`src/rtl/bitmap_mem_arbiter.sv`:
```
// bitmap_mem_arbiter: shares the bitmap memory between display fetches (priority) and a burst probe engine
module bitmap_mem_arbiter #(
  parameter int Abits        = 11,
  parameter int Dbits        = 8,
  parameter int DEPTH        = 1280,
  parameter int Lbits        = 7,
  parameter int STARVE_LIMIT = 64
) (
  input  logic             clk,
  input  logic             reset_n,
  input  logic             disp_req,
  input  logic [Abits-1:0] disp_addr,
  output logic             disp_valid,
  output logic [Dbits-1:0] disp_data,
  input  logic             prb_start,
  input  logic [Abits-1:0] prb_base,
  input  logic [Lbits-1:0] prb_len,
  output logic             prb_busy,
  output logic             prb_rvalid,
  output logic [Dbits-1:0] prb_rdata,
  output logic             prb_rlast,
  output logic             prb_err,
  output logic             prb_starved,
  output logic [Abits-1:0] bm_addr,
  input  logic [Dbits-1:0] bm_dout
);
  localparam int Wbits = $clog2(STARVE_LIMIT + 1);
  localparam logic [Abits:0] DEPTH_W = (Abits+1)'(DEPTH);
  localparam logic [Wbits-1:0] LIMIT_W = Wbits'(STARVE_LIMIT);
  typedef enum logic {IDLE, BURST} state_t;
  state_t state_q, state_d;
  logic [Abits-1:0] base_q, base_d;
  logic [Lbits-1:0] len_q, len_d, off_q, off_d;
  logic [Wbits-1:0] wait_q, wait_d;
  logic disp_valid_q, disp_valid_d, prb_rvalid_q, prb_rvalid_d, prb_rlast_q, prb_rlast_d;
  logic prb_err_q, prb_err_d, prb_starved_q, prb_starved_d;
  logic [Dbits-1:0] disp_data_q, disp_data_d, prb_rdata_q, prb_rdata_d;
  logic prb_gnt, prb_last, prb_oor, start_ok;
  logic [Abits:0] prb_addr;
  always_comb begin
    prb_addr      = {1'b0, base_q} + (Abits+1)'(off_q);
    prb_gnt       = state_q == BURST && !disp_req;
    prb_last      = prb_gnt && off_q == len_q - 1'b1;
    prb_oor       = prb_addr >= DEPTH_W;
    start_ok      = state_q == IDLE && prb_start && prb_len != '0;
    bm_addr       = disp_req ? disp_addr : prb_gnt ? prb_addr[Abits-1:0] : '0;
    state_d       = start_ok ? BURST : prb_last ? IDLE : state_q;
    base_d        = start_ok ? prb_base : base_q;
    len_d         = start_ok ? prb_len : len_q;
    off_d         = start_ok ? '0 : prb_gnt ? off_q + 1'b1 : off_q;
    wait_d        = (start_ok || prb_gnt) ? '0 :
                    (state_q == BURST && disp_req && wait_q != LIMIT_W) ? wait_q + 1'b1 : wait_q;
    disp_valid_d  = disp_req;
    disp_data_d   = (disp_req && {1'b0, disp_addr} < DEPTH_W) ? bm_dout : '0;
    prb_rvalid_d  = prb_gnt;
    prb_rdata_d   = (prb_gnt && !prb_oor) ? bm_dout : '0;
    prb_rlast_d   = prb_last;
    prb_err_d     = start_ok ? 1'b0 : prb_err_q | (prb_gnt & prb_oor);
    prb_starved_d = start_ok ? 1'b0 : prb_starved_q | (wait_d == LIMIT_W);
  end
  always_ff @(posedge clk or negedge reset_n) begin
    if (!reset_n) begin
      state_q       <= IDLE;
      base_q        <= '0;
      len_q         <= '0;
      off_q         <= '0;
      wait_q        <= '0;
      disp_valid_q  <= 1'b0;
      disp_data_q   <= '0;
      prb_rvalid_q  <= 1'b0;
      prb_rdata_q   <= '0;
      prb_rlast_q   <= 1'b0;
      prb_err_q     <= 1'b0;
      prb_starved_q <= 1'b0;
    end else begin
      state_q       <= state_d;
      base_q        <= base_d;
      len_q         <= len_d;
      off_q         <= off_d;
      wait_q        <= wait_d;
      disp_valid_q  <= disp_valid_d;
      disp_data_q   <= disp_data_d;
      prb_rvalid_q  <= prb_rvalid_d;
      prb_rdata_q   <= prb_rdata_d;
      prb_rlast_q   <= prb_rlast_d;
      prb_err_q     <= prb_err_d;
      prb_starved_q <= prb_starved_d;
    end
  end
  assign prb_busy    = state_q == BURST;
  assign disp_valid  = disp_valid_q;
  assign disp_data   = disp_data_q;
  assign prb_rvalid  = prb_rvalid_q;
  assign prb_rdata   = prb_rdata_q;
  assign prb_rlast   = prb_rlast_q;
  assign prb_err     = prb_err_q;
  assign prb_starved = prb_starved_q;
endmodule

```
`config.mk`:
```
export PLATFORM = ihp-sg13g2
export DESIGN_NAME = bitmap_mem_arbiter
export DESIGN_NICKNAME = d
export VERILOG_FILES = /design/src/rtl/bitmap_mem_arbiter.sv
export SDC_FILE = /design/constraint.sdc
export NUM_CORES = 1
export LEC_CHECK = 0
export ABC_AREA = 1
export BUFFER_PORTS_ARGS = -buffer_cell sg13g2_buf_1
export CAP_MARGIN = 20
export CORE_ASPECT_RATIO = 1.1
export CORE_MARGIN = 20
export CORE_UTILIZATION = 43
export CTS_CLUSTER_DIAMETER = 150
export DETAILED_ROUTE_END_ITERATION = 8
export PLACE_DENSITY_LB_ADDON = 0.3
export SLEW_MARGIN = 20
export SYNTH_ARGS = -nofsm -noshare
export SYNTH_HDL_FRONTEND = slang
export SYNTH_SLANG_ARGS = --single-unit
```
`constraint.sdc`:
```
create_clock -name clk -period 1.7 [get_ports clk]
set_input_delay 0.34 -clock clk [delete_from_list [all_inputs] [get_ports clk]]
set_output_delay 0.34 -clock clk [all_outputs]
set_load 0.01 [all_outputs]
```
; After elaboration in Yosys (flattened, before gate mapping)
; Index checks and enable logic that the tools add are counted.
[totals]
regBits = 54
rom_bits = 0
output_inout_bits = 33
memories = 0
latchBits = 0
input_bits = 41
mem_bits_rw = 0
word_cells = 51
[classes]
n_div = 0
eq_ne = 3
magnitude_cmp = 2
n_mul = 0
reduce_logical = 14
n_shift = 0
addsub = 4
bitwise = 4
muxes = 12
[ops]
columns = op, n
row1 = $mux 7, 4
row2 = $mux 11, 2
row3 = $mux 8, 2
row4 = $add 7x1->7 const B, 2
row5 = $add 11x7->12, 1
row6 = $ge 12x11->1 const B, 1
row7 = $lt 11x11->1 const B, 1
row8 = $logic_and 1x1->1, 8
row9 = $eq 7x7->1, 1
row10 = $eq 7x7->1 const B, 1
row11 = $ne 7x7->1 const B, 1
row12 = $reduce_bool 7->1, 1
row13 = $sub 7x1->7 const B, 1
row14 = $mux 1, 4
row15 = $reduce_bool 2->1, 2
row16 = $logic_not 1->1, 2
row17 = $or 1x1->1, 2
row18 = $and 1x1->1, 1
row19 = $logic_or 1x1->1, 1
row20 = $not 1->1, 1

; Logic depth before layout (Yosys ltp)
; Gate-level depths: netlist of run 1.
[depth]
ltp_word = 8
depth_mapped = 14
ltp_nobuf = 14

; Least setup slack after synthesis of run 1
; OpenSTA, ideal clock, no wires.
[synth_path]
path_kind = register to output
start = register off_q[0]
end = output port bm_addr[10]
required_ns = 1.360
t_arrival_ns = 1.114
path_slack_ns = 0.246
path_buffers = 0
path_stages_with_launch = 14
path_cell_list = dfrbpq_1 > nand2_1 > inv_1 > a21oi_1 > nand2_1 > nand3_1 > nand2_1 > nand3_1 > nand2_2 > nand3_1 > nor2_1 > nand2_1 > nand3_1 > nand2_1
[synth_between]
elab_chain_cells = 3
[synth_rtl]
columns = element, line
row1 = "start, declared", 33  ; logic [Lbits-1:0] len_q, len_d, off_q, off_d;
row2 = "start signal, assigned", 66  ; off_q <= '0;
row3 = "start signal, assigned", 79  ; off_q <= off_d;
row4 = $add 11x7->12, 41  ; prb_addr = {1'b0, base_q} + (Abits+1)'(off_q);
row5 = $mux 11 (2 in a row), 46  ; bm_addr = disp_req ? disp_addr : prb_gnt ? prb_addr[Abits-1:0] : '0;
row6 = "end, declared", 24  ; output logic [Abits-1:0] bm_addr,
; Every way passes these cells.

; Final worst setup path of run 1
[layout_path]
start = register off_q[1]
end = output port bm_addr[10]
; Same word-level chain as after synthesis.

==> impl_table.tex, run 1 <==
\begin{tabular}{lr}
\hline
Metric & Value \\
\hline
\multicolumn{2}{l}{\textbf{Synth}} \\
Cell area after synthesis & between 0.004 and 0.005 mm2 \\
Post-synthesis cell count & 332 \\
Synth cell types & 25 \\
Avg Cell Area, Syn & 14.99 um2 \\
Net Count, Synth & 373 \\
Ys Warns & 1 \\
Share of synthesized area occupied by flip-flops and latches & 53.15\% \\
Total of flip-flops plus latches after synthesis & 54 \\
\multicolumn{2}{l}{\textbf{STA}} \\
Crit share post-route & 103.4\% \\
Fin. max-slew vios & 0 \\
Pin slew with the least headroom to its limit & 216.0 ps \\
Max-fanout violation count & 0 \\
Clock period minus final worst setup slack & approximately 1800 ps \\
Worst relative slew slack & about 91\% \\
Worst clock skew on the final layout & between 10 and 15 ps \\
Number of hold-slack violations in the final timing report & 0 \\
RSZ-0062 raised after global routing & yes \\
Upper clock frequency limit & $\sim$570 MHz \\
Worst Setup Slack, final & -57.54 ps \\
Number of endpoints failing setup at the final stage & 3 \\
\multicolumn{2}{l}{\textbf{CTS}} \\
Clock Latency Late Sink & $\sim$240 ps \\
Clock tree from TritonCTS & built \\
Hold Buf Count CTS & 0 \\
Root buffer cell & sg13g2\_buf\_4 \\
Maximum level of the CTS H-tree & 3 \\
Clk slew on worst S/H paths & 60 ps \\
TritonCTS Buffers & 9 \\
Buffer depth of the longest clock path & 2 \\
Sinks on Clock Net & 54 \\
\multicolumn{2}{l}{\textbf{Global routing}} \\
Antenna violations before repair & 0 \\
Global-route wire length before repair & approximately 15 mm \\
Largest net degree at the start of global routing & 9 \\
Aggregate global routing overflow & 0 \\
Global-route total usage across every layer & under 10\% \\
Number of global-route vias before repair & around 2400 \\
\multicolumn{2}{l}{\textbf{Power and ir drop}} \\
Power density normalized to cell area & 712.9 mW/mm2 \\
Leakage power figure & 350.6 nW \\
Power, Total & 4.266 mW \\
VDD IR max & 9.973 mV \\
\multicolumn{2}{l}{\textbf{Setup path}} \\
Crit end category & output port \\
CP max-delay cell & sg13g2\_dfrbpq\_2 \\
Capture point of the critical path & bm\_addr[10] \\
Endpoint of the worst-slack reg-to-reg timing path & prb\_rdata[2] \\
Arrival time reported for the critical path endpoint & $\sim$1400 ps \\
Cell repeated most along the worst path & sg13g2\_nand3\_1 \\
Worst setup SP type & register \\
Timing startpoint of the critical path & off\_q[1] \\
Highest cell delay on the worst timing path & between 200 and 250 ps \\
Crit path cell chain & inv\_4, nand2\_2, a21oi\_2, nand2\_2, nand3\_1, nand2\_1, nand3\_1, nand2\_2, nand3\_1, nor2\_1, nand2\_1, nand3\_1, nand2\_1, buf\_2 \\
Category of the critical setup timing path & register to output port \\
Beginning of the worst register-to-register path & base\_q[1] \\
Largest driver fanout on the critical path & 3 \\
FF-to-FF path depth & 14 \\
Number of buffers and inverters on the critical path & 2 \\
Critical path depth in cells & 14 \\
Cell family contributing the most delay on the critical path & simple AND/OR/NAND/NOR gates \\
Setup slack of the worst register-to-register path & 380 ps \\
Required @ worst endpoint & between 1000 and 1500 ps \\
\multicolumn{2}{l}{\textbf{Routing}} \\
1st-iter DRT viols & roughly 120 \\
Via density per instance & 5.140 \\
Via count & roughly 2300 \\
Wirelength, routed & between 9 and 10 mm \\
Routed length per instance & roughly 21 um \\
Drc violations & 0 \\
Total iterations of the first detailed-routing run & 4 \\
Final ANT Viol Nets & 0 \\
\multicolumn{2}{l}{\textbf{Placement}} \\
Detailed-placement wirelength estimate & between 7 and 8 mm \\
Placed instance area & 0.005599 mm2 \\
Count of buffers from port buffering & 73 \\
Weighted congestion reported at the end of routability-driven placement & $\sim$0.50 \\
Pre-CTS setup slack & around 100 ps \\
\multicolumn{2}{l}{\textbf{Die}} \\
Number of standard-cell rows in the floorplan & 29 \\
Top-level port count & between 70 and 80 \\
TAP cells & 0 \\
Starting density of the core & between 40\% and 50\% \\
Die area & 0.02179 mm2 \\
Core footprint & between 0.01 and 0.015 mm2 \\
Height of the die & approximately 150 um \\
X dimension of the die & 142.6 um \\
\multicolumn{2}{l}{\textbf{Layout}} \\
Fraction of layout cells with a size suffix above 1 & 12.72\% \\
Antenna diode count & 0 \\
NumNets Final & around 500 \\
Final design area excluding fillers & $\sim$0.0060 mm2 \\
Area of combinational cells with multiple inputs & $\sim$0.0020 mm2 \\
Area added between synthesis and finish & 20.23\% \\
Sequential cell area & between 0.002 and 0.003 mm2 \\
Filler Cell Count & between 600 and 700 \\
\multicolumn{2}{l}{\textbf{Run status}} \\
Status & complete, but fails checks \\
Violations in the final reports & setup timing \\
\multicolumn{2}{l}{\textbf{Job}} \\
Max-cap violations & 0 \\
\multicolumn{2}{l}{\textbf{Hold path}} \\
Cell depth of the worst min-delay path & 3 \\
Min-Delay Path Class & input port to register \\
\hline
\end{tabular}
sequential cells by signal, indices dropped and copies added, names as in the netlist, 7 cells and up:
register and count:
prb_rdata 8, wait_q 7, len_q 7, base_q 11, off_q 7, disp_data 8
worst min-delay path by stage:
| stage | start | to |
|---|---|---|
| after floorplan | len_q[6] | len_q[6] |
| after global placement | prb_starved | prb_starved |
| after detailed placement | prb_starved | prb_starved |
| after CTS | prb_base[2] | base_q[2] |
| after global routing | bm_dout[4] | prb_rdata[4] |
| final | prb_base[2] | base_q[2] |
tightest hold or removal path, cell delays in order:
cell	delay [ps]
sg13g2_buf_1	50
sg13g2_nand2_1	40
sg13g2_o21ai_1	40
cell usage after synthesis:
library cell | count | area (um2)
sg13g2_nand2_1 | 56 | 406.4
sg13g2_dfrbpq_1 | 54 | 2645
sg13g2_inv_1 | 48 | 261.3
sg13g2_nor2_1 | 46 | 333.8
sg13g2_o21ai_1 | 25 | 226.8
sg13g2_nand3_1 | 19 | 172.4
sg13g2_a21oi_1 | 15 | 136.1
sg13g2_nor3_1 | 12 | 108.9
sg13g2_nand2b_1 | 10 | 90.72
sg13g2_mux2_1 | 6 | 108.9
sg13g2_nor2_2 | 6 | 65.32
sg13g2_buf_1 | 5 | 36.29
sg13g2_nand2_2 | 5 | 54.43
sg13g2_xnor2_1 | 5 | 72.58
sg13g2_inv_2 | 4 | 29.03
sg13g2_nand4_1 | 3 | 32.66
sg13g2_and2_1 | 2 | 18.14
sg13g2_nor2b_1 | 2 | 18.14
sg13g2_nor3_2 | 2 | 32.66
sg13g2_xor2_1 | 2 | 29.03
sg13g2_a21o_1 | 1 | 12.70
sg13g2_a21oi_2 | 1 | 14.52
sg13g2_a221oi_1 | 1 | 14.52
sg13g2_a22oi_1 | 1 | 10.85
sg13g2_buf_16 | 1 | 45.36
cell usage in the layout, fill, tap and decap left out, types with 10 or more instances in the layout:
| cell type | n |
|---|---|
| sg13g2_inv_1 | 47 |
| sg13g2_buf_2 | 13 |
| sg13g2_nand2_2 | 11 |
| sg13g2_buf_1 | 106 |
| sg13g2_a21oi_1 | 13 |
| sg13g2_nor3_1 | 12 |
| sg13g2_nand3_1 | 19 |
| sg13g2_nand2b_1 | 10 |
| sg13g2_nand2_1 | 50 |
| sg13g2_dfrbpq_1 | 48 |
| sg13g2_nor2_1 | 46 |
| sg13g2_o21ai_1 | 25 |
stage by stage:
stage / TNS (ps) / hold slack [ps] / cells / utilization (%)
global route: -979.9 / 235.7 / 456 / 53.39
floorplan: 0 / 289.1 / 332 / -
finish: -63.83 / 253.1 / 456 / 53.39
detailed placement: 0 / 274.1 / 422 / 49.96
CTS: -55.36 / 247.4 / 457 / 53.33
global placement: 0 / 273.0 / 422 / 49.96
logic make-up (layout without fill, tap and decap cells):
family	after synthesis	after routing	synth area share (%)
multiplexers	6	6	2.187
AND/OR/NAND/NOR	163	163	26.80
buffers and inverters	58	182	7.474
flip-flops	54	54	53.15
AO/OA/AOI/OAI	44	44	8.348
XOR/XNOR	7	7	2.042
cell type report:
| class | count | share of cell area (%) |
|---|---|---|
| flip-flops and latches | 54 | 44.39 |
| multi-input cells | 220 | 33.35 |
| repair buffers | 119 | 14.83 |
| inverters | 52 | 5.064 |
| clock buffers | 9 | 2.183 |
| clock inverters | 2 | 0.1819 |
power by group:
group / internal, mW / switching, mW / total, mW
sequential: 2.16 / 0.157 / 2.31
combinational: 0.665 / 0.817 / 1.48
clock: 0.199 / 0.270 / 0.469
total: 3.02 / 1.24 / 4.27
timing repair:
item | 4_1_cts | 5_1_grt
gates resized for setup | 22 | 6
pin swaps | 5 | 6
gates cloned | 0 | 0
setup buffers | 24 | 2
endpoints found under the setup margin | 5 | 7
routing by layer:
layer	wire length (um)	share of wire [%]	global-route usage, %
Metal3	4192	43	9.871
Metal2	5383	56	15.83
Metal4	78	0.81	0
Metal5	0	0	0
Note: power is estimated with default switching activity, not from simulation.
==> inputs of run 2 (changes only) <==
Settings changed: CELL_PAD_IN_SITES_DETAIL_PLACEMENT from default to 0, CELL_PAD_IN_SITES_GLOBAL_PLACEMENT from default to 1, CORE_UTILIZATION 43 to 28.
==> impl_table.tex, run 2 (synthesis results as in run 1) <==
\begin{tabular}{lr}
\hline
Metric & Value \\
\hline
\multicolumn{2}{l}{\textbf{Setup path}} \\
Setup slack of the worst register-to-register path & roughly 360 ps \\
Worst setup SP type & register \\
Cell repeated most along the worst path & sg13g2\_buf\_1 \\
Required @ worst endpoint & around 1400 ps \\
Beginning of the worst register-to-register path & wait\_q[6] \\
Crit end category & output port \\
Arrival time reported for the critical path endpoint & around 1400 ps \\
Category of the critical setup timing path & register to output port \\
Largest driver fanout on the critical path & 3 \\
Highest cell delay on the worst timing path & approximately 190 ps \\
Crit path cell chain & nand2\_1, nor2b\_2, nand3\_1, nand2\_2, buf\_1, buf\_1, buf\_1, buf\_1, buf\_1, a21oi\_1, o21ai\_1, buf\_2 \\
Endpoint of the worst-slack reg-to-reg timing path & prb\_starved \\
FF-to-FF path depth & 14 \\
Timing startpoint of the critical path & base\_q[3] \\
CP max-delay cell & sg13g2\_dfrbpq\_2 \\
Capture point of the critical path & bm\_addr[5] \\
\multicolumn{2}{l}{\textbf{STA}} \\
Worst clock skew on the final layout & 4.622 ps \\
Clock period minus final worst setup slack & around 1800 ps \\
Worst relative slew slack & 91.00\% \\
Number of endpoints failing setup at the final stage & 4 \\
Pin slew with the least headroom to its limit & between 200 and 250 ps \\
Upper clock frequency limit & roughly 560 MHz \\
Max-fanout violation count & 0 \\
Worst hold slack & about 260 ps \\
Setup TNS Final & -218.1 ps \\
Number of hold-slack violations in the final timing report & 0 \\
Crit share post-route & 104.5\% \\
RSZ-0062 raised after global routing & yes \\
Fin. max-slew vios & 0 \\
Worst Setup Slack, final & -76.79 ps \\
\multicolumn{2}{l}{\textbf{CTS}} \\
Buffer depth of the longest clock path & 2 \\
Root buffer cell & sg13g2\_buf\_4 \\
Hold Buf Count CTS & 0 \\
Clk slew on worst S/H paths & 50 ps \\
TritonCTS Buffers & 9 \\
Clock Latency Late Sink & around 230 ps \\
Clock tree from TritonCTS & built \\
Maximum level of the CTS H-tree & 3 \\
Sinks on Clock Net & 54 \\
\multicolumn{2}{l}{\textbf{Global routing}} \\
Antenna violations before repair & 0 \\
Global-route total usage across every layer & 4.632\% \\
Number of global-route vias before repair & $\sim$2500 \\
Largest net degree at the start of global routing & 9 \\
Aggregate global routing overflow & 0 \\
Global-route wire length before repair & approximately 16 mm \\
\multicolumn{2}{l}{\textbf{Layout}} \\
Antenna diode count & 0 \\
Flip-flop count of the largest register, all copies and words added & 11 \\
Filler Cell Count & $\sim$1200 \\
Top reg by flops & base\_q \\
Area added between synthesis and finish & 20.96\% \\
Sequential cell area & 0.002658 mm2 \\
Non-filler cells in the finished layout & approximately 460 \\
Final design area excluding fillers & 0.006020 mm2 \\
NumNets Final & 500 \\
Fraction of layout cells with a size suffix above 1 & roughly an eighth \\
Most common cell after layout, fill and taps aside & sg13g2\_buf\_1 \\
Commonest non-fill, non-tap cells in the layout & sg13g2\_buf\_1 (110), sg13g2\_nand2\_1 (48), sg13g2\_dfrbpq\_1 (47), sg13g2\_inv\_1 (46), sg13g2\_nor2\_1 (46) \\
Area of combinational cells with multiple inputs & between 0.002 and 0.0025 mm2 \\
\multicolumn{2}{l}{\textbf{Job}} \\
Max-cap violations & 0 \\
\multicolumn{2}{l}{\textbf{Routing}} \\
Total iterations of the first detailed-routing run & 4 \\
1st-iter DRT viols & 64 \\
Final ANT Viol Nets & 0 \\
Routed length per instance & about 22 um \\
Via density per instance & approximately 5.3 \\
Wirelength, routed & between 10 and 15 mm \\
Drc violations & 0 \\
Via count & 2421 \\
\multicolumn{2}{l}{\textbf{Die}} \\
Top-level port count & between 70 and 80 \\
Core footprint & about 0.017 mm2 \\
Number of standard-cell rows in the floorplan & 36 \\
TAP cells & 0 \\
X dimension of the die & 167.1 um \\
Height of the die & $\sim$180 um \\
Starting density of the core & 28.86\% \\
Die area & $\sim$0.030 mm2 \\
\multicolumn{2}{l}{\textbf{Power and ir drop}} \\
Power, Total & 4.302 mW \\
Power density normalized to cell area & between 700 and 800 mW/mm2 \\
Leakage power figure & 714.1 nW \\
VDD IR max & between 9 and 10 mV \\
\multicolumn{2}{l}{\textbf{Placement}} \\
Placed Instances & between 400 and 500 \\
Weighted congestion reported at the end of routability-driven placement & between 0.5 and 0.6 \\
Count of buffers from port buffering & 73 \\
Detailed-placement wirelength estimate & between 8 and 9 mm \\
Placed instance area & 0.005614 mm2 \\
\multicolumn{2}{l}{\textbf{Hold path}} \\
Min-Delay Path Class & input port to register \\
\multicolumn{2}{l}{\textbf{Run status}} \\
Status & complete, but fails checks \\
Violations in the final reports & setup timing \\
\hline
\end{tabular}
## run 2: changes by cell type in the layout (fill, tap and decap cells not counted), moves of 2 or more
| cell | delta |
|---|---|
| sg13g2_buf_1 | +4 |
| sg13g2_buf_2 | -2 |
| sg13g2_nand2_1 | -2 |
| sg13g2_nand2_2 | +2 |
## run 2: worst min path at each step
| stage | cells past startpoint | from | end |
|---|---|---|---|
| 2_1_floorplan | 2 | len_q[6] | len_q[6] |
| 3_3_place_gp | 2 | prb_starved | prb_starved |
| 3_5_place_dp | 2 | prb_starved | prb_starved |
| 4_1_cts | 3 | bm_dout[3] | disp_data[3] |
| 5_1_grt | 3 | bm_dout[0] | prb_rdata[0] |
| 6_report | 3 | bm_dout[3] | disp_data[3] |
## run 2: layer usage
metal / GRT usage [%] / vias up / wire length [um]
Metal4: 0 / 0 / 103
Metal2: 11.69 / 1053 / 5557
Metal3: 7.413 / 17 / 4546
Metal5: 0 / - / 0
Metal1: - / 1351 / -
## run 2: area by class of cell
cell class / count / share of cell area [%]
inverters: 52 / 5.063
multi-input cells: 220 / 33.27
repair buffers: 122 / 15.16
clock inverters: 2 / 0.1808
flip-flops and latches: 54 / 44.15
clock buffers: 9 / 2.170
## run 2: repair_timing
action | 4_1_cts | 5_1_grt
pin swaps | 7 | 9
gates resized for setup | 21 | 10
endpoints found under the setup margin | 5 | 8
setup buffers | 21 | 7
## run 2: where the power goes
| part | switching [mW] | internal, mW |
|---|---|---|
| logic | 0.837 | 0.683 |
| clock network | 0.265 | 0.199 |
| registers | 0.158 | 2.16 |
| total | 1.26 | 3.04 |
## run 2: stage by stage
step / setup WS (ps) / utilization, %
finish: -76.79 / 34.91
global route: -198.5 / 34.91
detailed placement: 87.91 / 32.55
floorplan: 245.7 / -
global placement: 129.7 / 32.55
CTS: -65.67 / 34.56
## run 2: worst max-delay path, delay by kind of cell (launching register included)
kind            cells  cell delay [ps]
compound gates      2              180
buf+inv             6              450
flops               1              190
simple gates        4              390
==> inputs of run 3 (changes only) <==
Settings changed: CORE_UTILIZATION 28 to 42.
==> impl_table.tex, run 3 (synthesis results as in run 1) <==
\begin{tabular}{lr}
\hline
Metric & Value \\
\hline
\multicolumn{2}{l}{\textbf{CTS}} \\
Clock Latency Late Sink & between 200 and 250 ps \\
Root buffer cell & sg13g2\_buf\_4 \\
Sinks on Clock Net & 54 \\
Maximum level of the CTS H-tree & 3 \\
Clk slew on worst S/H paths & about 50 ps \\
Clock tree from TritonCTS & built \\
TritonCTS Buffers & 9 \\
Hold Buf Count CTS & 0 \\
Buffer depth of the longest clock path & 2 \\
\multicolumn{2}{l}{\textbf{Layout}} \\
Antenna diode count & 0 \\
Most common cell after layout, fill and taps aside & sg13g2\_buf\_1 \\
Top reg by flops & base\_q \\
Flip-flop count of the largest register, all copies and words added & 11 \\
Area added between synthesis and finish & 21.04\% \\
Commonest non-fill, non-tap cells in the layout & sg13g2\_buf\_1 (108), sg13g2\_nand2\_1 (51), sg13g2\_inv\_1 (47), sg13g2\_dfrbpq\_1 (47), sg13g2\_nor2\_1 (45) \\
Fraction of layout cells with a size suffix above 1 & approximately an eighth \\
Filler Cell Count & 697 \\
NumNets Final & 500 \\
Core occupancy in the finished layout & a little over half \\
\multicolumn{2}{l}{\textbf{STA}} \\
Setup TNS Final & -107.2 ps \\
Number of endpoints failing setup at the final stage & 4 \\
Clock period minus final worst setup slack & approximately 1800 ps \\
Worst relative slew slack & between 90\% and 100\% \\
Number of hold-slack violations in the final timing report & 0 \\
Worst Setup Slack, final & -53.58 ps \\
Upper clock frequency limit & 570.3 MHz \\
Crit share post-route & 103.2\% \\
Max-fanout violation count & 0 \\
Worst clock skew on the final layout & 8.178 ps \\
Pin slew with the least headroom to its limit & roughly 220 ps \\
RSZ-0062 raised after global routing & yes \\
Fin. max-slew vios & 0 \\
\multicolumn{2}{l}{\textbf{Global routing}} \\
Global-route wire length before repair & $\sim$15 mm \\
Global-route total usage across every layer & about 6.3\% \\
Antenna violations before repair & 0 \\
Number of global-route vias before repair & roughly 2400 \\
Aggregate global routing overflow & 0 \\
Largest net degree at the start of global routing & 9 \\
\multicolumn{2}{l}{\textbf{Run status}} \\
Status & complete, but fails checks \\
Violations in the final reports & setup timing \\
\multicolumn{2}{l}{\textbf{Power and ir drop}} \\
Leakage power figure & about 350 nW \\
Power density normalized to cell area & $\sim$700 mW/mm2 \\
VDD IR max & around 7.1 mV \\
Power, Total & 4.302 mW \\
\multicolumn{2}{l}{\textbf{Placement}} \\
Detailed-placement wirelength estimate & just under 8 mm \\
Count of buffers from port buffering & 73 \\
Weighted congestion reported at the end of routability-driven placement & between 0.4 and 0.5 \\
\multicolumn{2}{l}{\textbf{Routing}} \\
Routed length per instance & 21.48 um \\
Wirelength, routed & approximately 9.9 mm \\
Drc violations & 0 \\
Via density per instance & about 5.1 \\
Metal4 WL post-DR & about 63 um \\
Via count & 2343 \\
Metal3 routed WL & approximately 4.1 mm \\
1st-iter DRT viols & approximately 90 \\
Total iterations of the first detailed-routing run & 4 \\
Metal2 layer wirelength in the final routing & 5.739 mm \\
Final ANT Viol Nets & 0 \\
\multicolumn{2}{l}{\textbf{Setup path}} \\
Largest driver fanout on the critical path & 3 \\
Arrival time reported for the critical path endpoint & 1410 ps \\
Category of the critical setup timing path & register to output port \\
Worst setup SP type & register \\
Endpoint of the worst-slack reg-to-reg timing path & prb\_rdata[2] \\
Crit end category & output port \\
Beginning of the worst register-to-register path & base\_q[1] \\
Required @ worst endpoint & roughly 1400 ps \\
Setup slack of the worst register-to-register path & between 150 and 200 ps \\
FF-to-FF path depth & 17 \\
\multicolumn{2}{l}{\textbf{Hold path}} \\
Hold Crit Endpoint & base\_q[8] \\
Cell depth of the worst min-delay path & 3 \\
Min-Delay Path Class & input port to register \\
Min-Delay Startpoint & prb\_base[8] \\
\multicolumn{2}{l}{\textbf{Die}} \\
Number of standard-cell rows in the floorplan & 29 \\
X dimension of the die & roughly 140 um \\
TAP cells & 0 \\
Height of the die & around 150 um \\
Core footprint & 0.01131 mm2 \\
Top-level port count & 74 \\
Die area & 0.02217 mm2 \\
Starting density of the core & a little over two fifths \\
\multicolumn{2}{l}{\textbf{Job}} \\
Max-cap violations & 0 \\
\hline
\end{tabular}
==> run 3: layer usage <==
layer	vias to the layer above	GRT usage, %	part of all wire (%)
Metal5	-	0	0
Metal1	1349	-	-
Metal4	0	0	0.64
Metal3	12	9.112	41
Metal2	982	16.71	58
==> run 3: where the power goes <==
part / internal, mW / switching (mW) / total (mW)
combinational: 0.686 / 0.831 / 1.52
sequential: 2.16 / 0.154 / 2.31
clock: 0.199 / 0.272 / 0.471
total: 3.04 / 1.26 / 4.30
==> run 3: stage by stage <==
step                area [um2]  instances  worst slack [ps]  hold WS [ps]
global route              6024        459            -235.8         236.8
global placement          5583        418             128.5         270.1
CTS                       6042        465            -37.85         247.2
floorplan                 4977        332             245.7         289.1
detailed placement        5583        418             80.69         285.9
finish                    6024        459            -53.58         257.7
==> run 3: worst max path at each step <==
| stage | from | to | cells after the start |
|---|---|---|---|
| global placement | base_q[0] | bm_addr[10] | 14 |
| global route | off_q[1] | bm_addr[9] | 13 |
| detailed placement | base_q[0] | bm_addr[10] | 14 |
| finish | base_q[1] | bm_addr[10] | 14 |
| CTS | off_q[0] | bm_addr[10] | 14 |
| floorplan | off_q[0] | bm_addr[10] | 13 |
==> run 3: what timing repair did <==
| action | in CTS | in global routing |
|---|---|---|
| endpoints found under the setup margin | 5 | 17 |
| resized for setup | 20 | 11 |
| pin swaps | 5 | 11 |
| setup buffers | 36 | 7 |
==> run 3: final cells by class <==
type | count | area, um2 | area share [%]
flip-flops and latches | 54 | 2658 | 44.13
multi-input cells | 220 | 1996 | 33.13
repair buffers | 122 | 925.3 | 15.36
inverters | 52 | 303.0 | 5.030
clock buffers | 9 | 130.6 | 2.169
clock inverters | 2 | 10.89 | 0.1807
==> run 3: worst max-delay path, cell delays in order, from the launching register on <==
cell             delay, ps
sg13g2_dfrbpq_2        210
sg13g2_inv_4            30
sg13g2_nand2_2          40
sg13g2_a21oi_2          70
sg13g2_nand2_2          40
sg13g2_nand3_1         100
sg13g2_nand2_1          60
sg13g2_nand3_1         110
sg13g2_nand2_2          70
sg13g2_nand3_1         130
sg13g2_nor2_1           90
sg13g2_nand2_1          60
sg13g2_nand3_1          40
sg13g2_nand2_1          50
sg13g2_buf_2            90
